--- src/rtl/check_scoreboard_pkg.sv ---
// Shared opcode constants and opcode-class decode for the run scoreboard.
package check_scoreboard_pkg;

  localparam logic [5:0] OPC_RTYPE = 6'h00;
  localparam logic [5:0] OPC_ADDI  = 6'h08;
  localparam logic [5:0] OPC_LW    = 6'h23;
  localparam logic [5:0] OPC_SW    = 6'h2b;
  localparam logic [5:0] OPC_BEQ   = 6'h04;
  localparam logic [5:0] OPC_BNE   = 6'h05;
  localparam logic [5:0] OPC_J     = 6'h02;

  localparam int N_CLASS = 7;

  typedef enum logic [2:0] {ALU_R, ALU_I, LOAD, STORE, BRANCH, JUMP, OTHER} op_class_e;

  // ADD is R-type, so every R-type word lands in ALU_R regardless of funct.
  function automatic op_class_e op_class(input logic [5:0] opcode);
    case (opcode)
      OPC_RTYPE:        op_class = ALU_R;
      OPC_ADDI:         op_class = ALU_I;
      OPC_LW:           op_class = LOAD;
      OPC_SW:           op_class = STORE;
      OPC_BEQ, OPC_BNE: op_class = BRANCH;
      OPC_J:            op_class = JUMP;
      default:          op_class = OTHER;
    endcase
  endfunction

endpackage

--- src/rtl/check_scoreboard_delay_line.sv ---
// Fixed-latency shift register carrying one issue record plus its valid bit.
module chk_delay_line #(
  parameter int WIDTH = 8,
  parameter int DEPTH = 3
) (
  input  logic             clk,
  input  logic             reset_n,
  input  logic             flush,
  input  logic             push,
  input  logic [WIDTH-1:0] din,
  output logic             tail_vld,
  output logic [WIDTH-1:0] tail_data,
  output logic             empty
);

  logic [DEPTH-1:0] vld_p;
  logic [WIDTH-1:0] data_p [DEPTH];

  always_ff @(posedge clk) begin
    if (!reset_n || flush) begin
      vld_p <= '0;
    end else begin
      vld_p[0] <= push;
      for (int i = 1; i < DEPTH; i++) vld_p[i] <= vld_p[i-1];
    end
  end

  // Data is never reset; only the valid bits qualify it.
  always_ff @(posedge clk) begin
    data_p[0] <= din;
    for (int i = 1; i < DEPTH; i++) data_p[i] <= data_p[i-1];
  end

  assign tail_vld  = vld_p[DEPTH-1];
  assign tail_data = data_p[DEPTH-1];
  assign empty     = ~|vld_p;

endmodule

--- src/rtl/check_scoreboard.sv ---
// Run-level pass/fail scoreboard: delays each issue by the checker latency and
// samples OpDone for it, tracking counts, first failure and timeout/overrun.
module check_scoreboard
  import check_scoreboard_pkg::*;
#(
  parameter int CHK_LAT = 3,
  parameter int CNT_W   = 16,
  parameter int TIMEOUT = 64
) (
  input  logic             clk,
  input  logic             reset_n,
  input  logic             start,
  input  logic [CNT_W-1:0] n_expected,
  input  logic [31:0]      inst,
  input  logic             pcEn,
  input  logic             OpDone,
  output logic             busy,
  output logic             done,
  output logic             pass_all,
  output logic             timeout,
  output logic             overrun,
  output logic [CNT_W-1:0] issued_cnt,
  output logic [CNT_W-1:0] checked_cnt,
  output logic [CNT_W-1:0] fail_cnt,
  output logic [31:0]      first_fail_inst,
  output logic [CNT_W-1:0] first_fail_idx,
  output logic [6:0]       class_fail
);

  localparam int IDLE_W = $clog2(TIMEOUT + 1);

  typedef enum logic [1:0] {IDLE, RUN, DRAIN, DONE} sb_state_e;

  typedef struct packed {
    logic [31:0]      inst;
    op_class_e        cls;
    logic [CNT_W-1:0] idx;
  } sb_entry_t;

  sb_state_e        state;
  logic [CNT_W-1:0] n_exp_q;
  logic [IDLE_W-1:0] idle_cnt;
  logic             accept_start, do_push, hit_timeout, flush;
  logic             tail_vld, dl_empty;
  logic [CNT_W-1:0] issued_inc;
  sb_entry_t        push_ent, tail_ent;

  function automatic logic [CNT_W-1:0] sat_inc(input logic [CNT_W-1:0] v);
    return (&v) ? v : v + CNT_W'(1);
  endfunction

  always_comb begin
    accept_start = start && (state == IDLE || state == DONE);
    do_push      = (state == RUN) && pcEn;
    hit_timeout  = (state == RUN) && !pcEn && (idle_cnt == IDLE_W'(TIMEOUT - 1));
    flush        = accept_start || hit_timeout;
    issued_inc   = sat_inc(issued_cnt);
    push_ent     = '{inst: inst, cls: op_class(inst[31:26]), idx: issued_cnt};
  end

  chk_delay_line #(.WIDTH($bits(sb_entry_t)), .DEPTH(CHK_LAT)) u_delay (
    .clk       (clk),
    .reset_n   (reset_n),
    .flush     (flush),
    .push      (do_push),
    .din       (push_ent),
    .tail_vld  (tail_vld),
    .tail_data (tail_ent),
    .empty     (dl_empty)
  );

  always_ff @(posedge clk) begin
    if (!reset_n) begin
      state           <= IDLE;
      n_exp_q         <= '0;
      idle_cnt        <= '0;
      busy            <= 1'b0;
      done            <= 1'b0;
      pass_all        <= 1'b0;
      timeout         <= 1'b0;
      overrun         <= 1'b0;
      issued_cnt      <= '0;
      checked_cnt     <= '0;
      fail_cnt        <= '0;
      first_fail_inst <= '1;
      first_fail_idx  <= '1;
      class_fail      <= '0;
    end else begin
      case (state)
        IDLE, DONE: if (accept_start) begin
          n_exp_q         <= n_expected;
          idle_cnt        <= '0;
          busy            <= 1'b1;
          done            <= 1'b0;
          pass_all        <= 1'b0;
          timeout         <= 1'b0;
          overrun         <= 1'b0;
          issued_cnt      <= '0;
          checked_cnt     <= '0;
          fail_cnt        <= '0;
          first_fail_inst <= '1;
          first_fail_idx  <= '1;
          class_fail      <= '0;
          state           <= (n_expected == '0) ? DRAIN : RUN;
        end
        RUN: begin
          if (pcEn) begin
            issued_cnt <= issued_inc;
            idle_cnt   <= '0;
            if (issued_inc == n_exp_q) state <= DRAIN;
          end else if (hit_timeout) begin
            state   <= DONE;
            busy    <= 1'b0;
            done    <= 1'b1;
            timeout <= 1'b1;
          end else begin
            idle_cnt <= idle_cnt + IDLE_W'(1);
          end
        end
        DRAIN: begin
          if (pcEn) overrun <= 1'b1;
          // No check can land in the cycle the line is empty, so fail_cnt is final here.
          if (dl_empty) begin
            state    <= DONE;
            busy     <= 1'b0;
            done     <= 1'b1;
            pass_all <= (fail_cnt == '0);
          end
        end
        default: state <= IDLE;
      endcase

      if (tail_vld) begin
        checked_cnt <= sat_inc(checked_cnt);
        if (!OpDone) begin
          fail_cnt                <= sat_inc(fail_cnt);
          class_fail[tail_ent.cls] <= 1'b1;
          if (fail_cnt == '0) begin
            first_fail_inst <= tail_ent.inst;
            first_fail_idx  <= tail_ent.idx;
          end
        end
      end
    end
  end

endmodule

--- config.mk ---
export PLATFORM = asap7
export DESIGN_NAME = check_scoreboard
export DESIGN_NICKNAME = d
export VERILOG_FILES = /design/src/rtl/check_scoreboard_pkg.sv /design/src/rtl/check_scoreboard_delay_line.sv /design/src/rtl/check_scoreboard.sv
export SDC_FILE = /design/constraint.sdc
export NUM_CORES = 1
export LEC_CHECK = 0
export BUFFER_PORTS_ARGS = -buffer_cell BUFx4_ASAP7_75t_R
export CAP_MARGIN = 20
export CELL_PAD_IN_SITES_DETAIL_PLACEMENT = 0
export CELL_PAD_IN_SITES_GLOBAL_PLACEMENT = 1
export CORE_UTILIZATION = 30
export CORNER = TC
export DETAILED_ROUTE_END_ITERATION = 8
export GPL_ROUTABILITY_DRIVEN = 0
export HOLD_SLACK_MARGIN = 8.0
export PLACE_DENSITY = 0.58
export SETUP_SLACK_MARGIN = 10.0
export SKIP_LAST_GASP = 1
export SYNTH_ARGS = -nofsm -noshare
export SYNTH_HDL_FRONTEND = slang
export SYNTH_SLANG_ARGS = --single-unit
--- constraint.sdc ---
# times in ps, capacitances in fF
create_clock -name clk -period 740 [get_ports clk]
set_input_delay 111 -clock clk [delete_from_list [all_inputs] [get_ports clk]]
set_output_delay 111 -clock clk [all_outputs]
set_load 2 [all_outputs]
==> summary.txt, run 1 <==
Status = complete, no violations
Final #Nets = 1329
First-pass GRT wire length = 4.85 mm
Register area = 84.3 sq um
Mapped Nets = 1191
GRT overflow = 0
Post-DP HPWL = 2.22 mm
Post-synth top area share = 54.9%
H-tree depth = 1
Setup crit start kind = flip-flop
Starting Density = 30.4%
Post-cts resize count = 0
DIE HEIGHT = 24.6 um
Die area = 606 sq um
Final WL = 3.19 mm
Vias in the first global route = 8815
CTS tree = done
Leakage = 175 nW
Max cap viols = 0
Slowest-stage cell, CP = OR5x1
Syn. warnings = 2
Synthesized cell area = 154 sq um
Top-count cell post-synth = DFFHQNx1
Synth async-reset ratio = 0%
Via/cell ratio = 6.53
Max Clk Rate = 2240 MHz
Area of the multi-input gates = 54.7 sq um
Clock Sinks = 289
Kind of critical path = flip-flop to flip-flop
Critical-path cell list = OR5x1 -> OR4x2 -> OR2x2 -> AND2x2 -> XNOR2x2 -> AND5x1 -> AO31x2 -> AND4x2
Total CTS buffers = 18
Worst clock skew = 10.8 ps
Post-synth top flop = DFFHQNx1
DRC viols = 0
Delay-heaviest family, CP = simple AND/OR/NAND/NOR gates
Row cnt = 83
Period utilization = 60.3%
Slew Limit Headroom = 32.3%
Routed Antenna Nets = 0
IO Count = 161
WP data arrival = 527 ps
Peak supply drop = 1660 uV
Buffers on Ports = 160
RSZ-0062 raised after global routing = false
Core area = 506 sq um
Synth unique cells = 36
Main area contributors after synthesis = DFFHQNx1 55%, INVx1 7.2%, AO21x1 4.9%, AND3x1 4.5%, NAND2x1 4.4%
Inserted Diodes = 0
PwrDens = 5250 nW/um^2
Post-synth top cells = 289 x DFFHQNx1, 252 x INVx1, 86 x AO21x1
WL/cell = 2.20 um
#FFs+latches synth = 289
DR pass1 iterations = 4
Largest net degree at the start of global routing = 82
Via count = 9479
Gate Count Post-Synth = 1138
Clock latency on the worst-skew pair = 92 ps
CP endpoint kind = flip-flop
Clk buf depth = 3
Proportion of layout cells with a drive suffix above 1 = 25.7%
Sequential element share of the synthesized area = 54.9%
Area leader, netlist = DFFHQNx1
Die Width = 24.6 um
Reg clk slew, reported paths = 17 ps
Slew @ Worst Pin = 217 ps
Fin crit period = 446 ps
Final Hold Fails = 0
CP max stage delay = 79 ps
Fillers = 2364
Final setup fails = 0
Postcts setup bufs = 0
Data required, critical path = 821 ps
Post-route setup TNS = 0 ps
Hold WC Path Type = input port to flip-flop
Number of buffers and inverters on the critical path = 0
Gr usage total = 6.24%
Area grow syn2layout = 16.6%
Max Slew Vio Count = 0
DRT iter0 DRCs = 263
Hold_buf cts = 0
Power Total = 941 uW
Root Driver = BUFx8
Crit path max fanout = 13
Avg Cell Area, Syn = 0.135 sq um
metrics by stage:
| stage | area (sq um) | cells | util, % | hold WS (ps) | worst slack (ps) |
|---|---|---|---|---|---|
| after global placement | 172 | 1422 | 33.9 | 42.4 | 293 |
| after detailed placement | 172 | 1422 | 33.9 | 42.7 | 290 |
| after global routing | 179 | 1451 | 35.4 | 18.4 | 283 |
| after CTS | 179 | 1451 | 35.4 | 20.4 | 297 |
| final | 179 | 1451 | 35.4 | 26.3 | 294 |
| after floorplan | 154 | 1138 | - | 42.4 | 338 |
worst paths after layout:
check | startpoint | end | slack, ps | depth (start not counted)
worst min-delay path | inst[11] | u_delay.data_p[0][30] | 26 | 1
worst max-delay path | issued_cnt[0] | state[1] | 294 | 8
worst max register to register | issued_cnt[0] | state[1] | 294 | 8
worst min register to register | u_delay.data_p[0][9] | u_delay.data_p[0][60] | 37 | 1
worst register-to-register path, stage by stage, from the launching register on:
cell and delay, ps:
DFFHQNx1 75, OR5x1 80, OR4x2 68, OR2x2 47, AND2x2 34, XNOR2x2 28
AND5x1 43, AO31x2 26, AND4x2 34
power by group:
group	internal, mW	switching (mW)
clock	0.177	0.173
sequential	0.480	0.0123
combinational	0.0464	0.0525
cell families after synthesis:
family	after synthesis	share of synthesized area, %
AOI/OAI and AO/OA	208	14.2
xor gates and xnor gates	23	2.41
adders and majority gates	2	0.171
buffers and inverters	299	9.54
DFF	289	54.9
and+or+nand+nor	317	18.8
routing by layer:
| metal | track usage, % | wire length (um) |
|---|---|---|
| M7 | 0 | 0 |
| M6 | 0 | 0 |
| M5 | 2.09 | 141 |
| M4 | 1.98 | 228 |
| M3 | 11.9 | 1460 |
| M2 | 14.6 | 1360 |
cell type report:
cell class,count,share of cell area (%)
clock inverters,5,0.822
clock buffers,24,3.37
inverters,253,6.19
well taps,166,2.70
multi-input cells,550,30.5
flip-flops and latches,289,47.1
repair buffers,164,9.35
cell usage in the layout (no fill, tap or decap), drive strengths merged, types with 12 or more instances in the layout:
cell	Yosys	routed
INV	253	255
AO21	86	86
DFFHQN	289	289
OA211	29	29
NAND2	77	77
OR3	45	45
OR2	16	16
AND4	12	12
XNOR2	17	17
BUF	46	188
OA21	41	41
OR4	18	18
AND2	21	21
AND3	79	79
OAI21	13	13
NOR2	31	31
AO32	12	12
registers in the layout, summed over array words and instances, names as in the netlist:
register	flops
pass_all	1
class_fail	7
first_fail_inst	32
issued_cnt	16
state	2
fail_cnt	16
u_delay.data_p	153
timeout	1
u_delay.vld_p	3
done	1
busy	1
checked_cnt	16
idle_cnt	7
first_fail_idx	16
overrun	1
n_exp_q	16
Note: power is estimated with default switching activity, not from simulation.
==> run 2, diff against run 1 <==
PLACE_DENSITY = 0.6   (was 0.58)
clock period = 410 ps   (was 740 ps; I/O delays follow)
==> run 2 against run 1 <==
Clock skew rose by 0.83 ps. Worst hold slack got worse by 14 ps. Non-clock buffer count rose by 133. Global-route usage rose by 0.12 points. Setup slack got worse by 270 ps. Largest power group unchanged. Clock power rose by 90%. Sequential share of layout area fell by 2.8 points. Cell area rose by 6.3%. Critical path type unchanged. Sequential cell count did not move. First-iteration DRC count fell by 30%. Final cell count rose by 9.4%.
==> summary.txt, run 2 (synthesis results as in run 1) <==
Status = complete, no violations
R2R Path End = state[0]
Root Driver = BUFx8
Row cnt = 83
Buffers on Ports = 160
DIE HEIGHT = 24.6 um
WL/cell = 2.03 um
WP data arrival = 470 ps
Period utilization = 95.3%
Gr usage total = 6.36%
RSZ-0062 raised after global routing = false
Top Registers = u_delay.data_p x153, first_fail_inst x32
Leakage = 190 nW
Final Hold Fails = 0
CTS tree = done
IO Count = 161
Top reg by flops = u_delay.data_p
Core area = 506 sq um
Slew Limit Headroom = 41.4%
Area grow syn2layout = 23.9%
Post-DP HPWL = 2.29 mm
End of the critical path = state[0]
Commonest cells after routing, fill and taps aside = 289 x DFFHQNx1, 252 x INVx1, 160 x BUFx4, 97 x BUFx2, 86 x AO21x1
Slew @ Worst Pin = 188 ps
PwrDens = 9200 nW/um^2
Reg clk slew, reported paths = 17 ps
DRC viols = 0
Routed Antenna Nets = 0
CP endpoint kind = flip-flop
Worst R2R Start = issued_cnt[0]
Largest net degree at the start of global routing = 54
Worst clock skew = 11.7 ps
Power Total = 1.75 mW
Via/cell ratio = 6.21
DRT iter0 DRCs = 185
DR pass1 iterations = 3
GRT overflow = 0
Slowest-stage cell, CP = OR5x1
Vias in the first global route = 9536
Max Clk Rate = 2560 MHz
Inserted Diodes = 0
CP max stage delay = 67 ps
Via count = 9862
Fin crit period = 391 ps
Post-route setup TNS = 0 ps
Hold WC Path Type = input port to flip-flop
Final #Nets = 1462
Critical-path cell list = OR5x1 -> BUFx3 -> OR5x1 -> OA21x2 -> XNOR2x1 -> OA211x2 -> OA211x2 -> AO31x2 -> AOI221x1
Die area = 606 sq um
Post-cts resize count = 0
Kind of critical path = flip-flop to flip-flop
Clock latency on the worst-skew pair = 93 ps
Peak supply drop = 3040 uV
Largest register FFs = 153
Final setup fails = 0
Fillers = 2408
Total CTS buffers = 18
Proportion of layout cells with a drive suffix above 1 = 32.8%
Worst Setup SP = issued_cnt[0]
Most common cell after layout, fill and taps aside = DFFHQNx1
Clk buf depth = 3
R2r setup slk = 19 ps
H-tree depth = 1
Max cap viols = 0
Smallest hold slack = 12.4 ps
Die Width = 24.6 um
Crit path max fanout = 5
FF-to-FF path depth = 9
Clock Sinks = 289
Max Slew Vio Count = 0
Data required, critical path = 489 ps
Setup crit start kind = flip-flop
Starting Density = 30.4%
First-pass GRT wire length = 5.02 mm
Final WL = 3.22 mm
run 2: cell count changes in the layout (fill, tap and decap cells not counted), sizes merged:
cell	delta
CKINVDC	+1
BUF	+135
run 2: power by group:
group | switching, mW | internal [mW]
combinational | 0.104 | 0.101
sequential | 0.0178 | 0.866
clock | 0.319 | 0.343
run 2: final cells by class:
cell class	instances	area (sq um)	share of cell area (%)
Sequential cell	289	84.3	44.3
Multi-Input combinational cell	550	54.7	28.7
Timing Repair Buffer	297	27.1	14.3
Inverter	253	11.1	5.82
Clock buffer	26	6.49	3.41
Tap cell	166	4.84	2.54
Clock inverter	6	1.85	0.973
run 2: worst min path at each step:
stage | start | end | slack (ps) | depth (start not counted)
after floorplan | u_delay.data_p[0][49] | u_delay.data_p[0][100] | 42 | 1
after global placement | u_delay.data_p[0][38] | u_delay.data_p[0][89] | 42 | 1
final | inst[15] | u_delay.data_p[0][34] | 12 | 3
after CTS | inst[13] | u_delay.data_p[0][32] | 8 | 3
after global routing | inst[14] | u_delay.data_p[0][33] | 8 | 3
after detailed placement | u_delay.data_p[0][80] | u_delay.data_p[0][131] | 43 | 1
run 2: stage by stage:
stage | instance area (sq um) | worst slack [ps] | util, % | std cells
detailed placement | 175 | 16.5 | 34.6 | 1457
finish | 190 | 19.1 | 37.6 | 1587
CTS | 190 | 15.3 | 37.5 | 1580
global route | 190 | 13.8 | 37.6 | 1587
floorplan | 154 | 11.7 | - | 1138
global placement | 175 | 16.9 | 34.6 | 1457
run 2: worst max-delay path: cells and delay by family, from the launching register on:
kind,cells,cell delay (ps)
buffers and inverters,1,33
xor gates and xnor gates,1,21
DFF,1,54
AOI/OAI and AO/OA,5,142
and+or+nand+nor,2,126
run 2: metal layers:
metal  wire (um)  vias to the layer above  share of wire [%]  global-route usage, %
M1             -                     4180                  -                      -
M2          1370                     5210                 43                   14.6
M3          1560                      350                 49                   13.1
M6             0                        0                  0                      0
M4           164                      122                5.1                   1.37
M5           122                        0                3.8                   1.86
M7             0                        -                  0                      0
run 2: what timing repair did:
action / CTS / global route
endpoints found under the setup margin: 0 / 1
endpoints found under the hold margin: 48 / 5
setup buffers: 0 / 2
hold buffers: 91 / 5
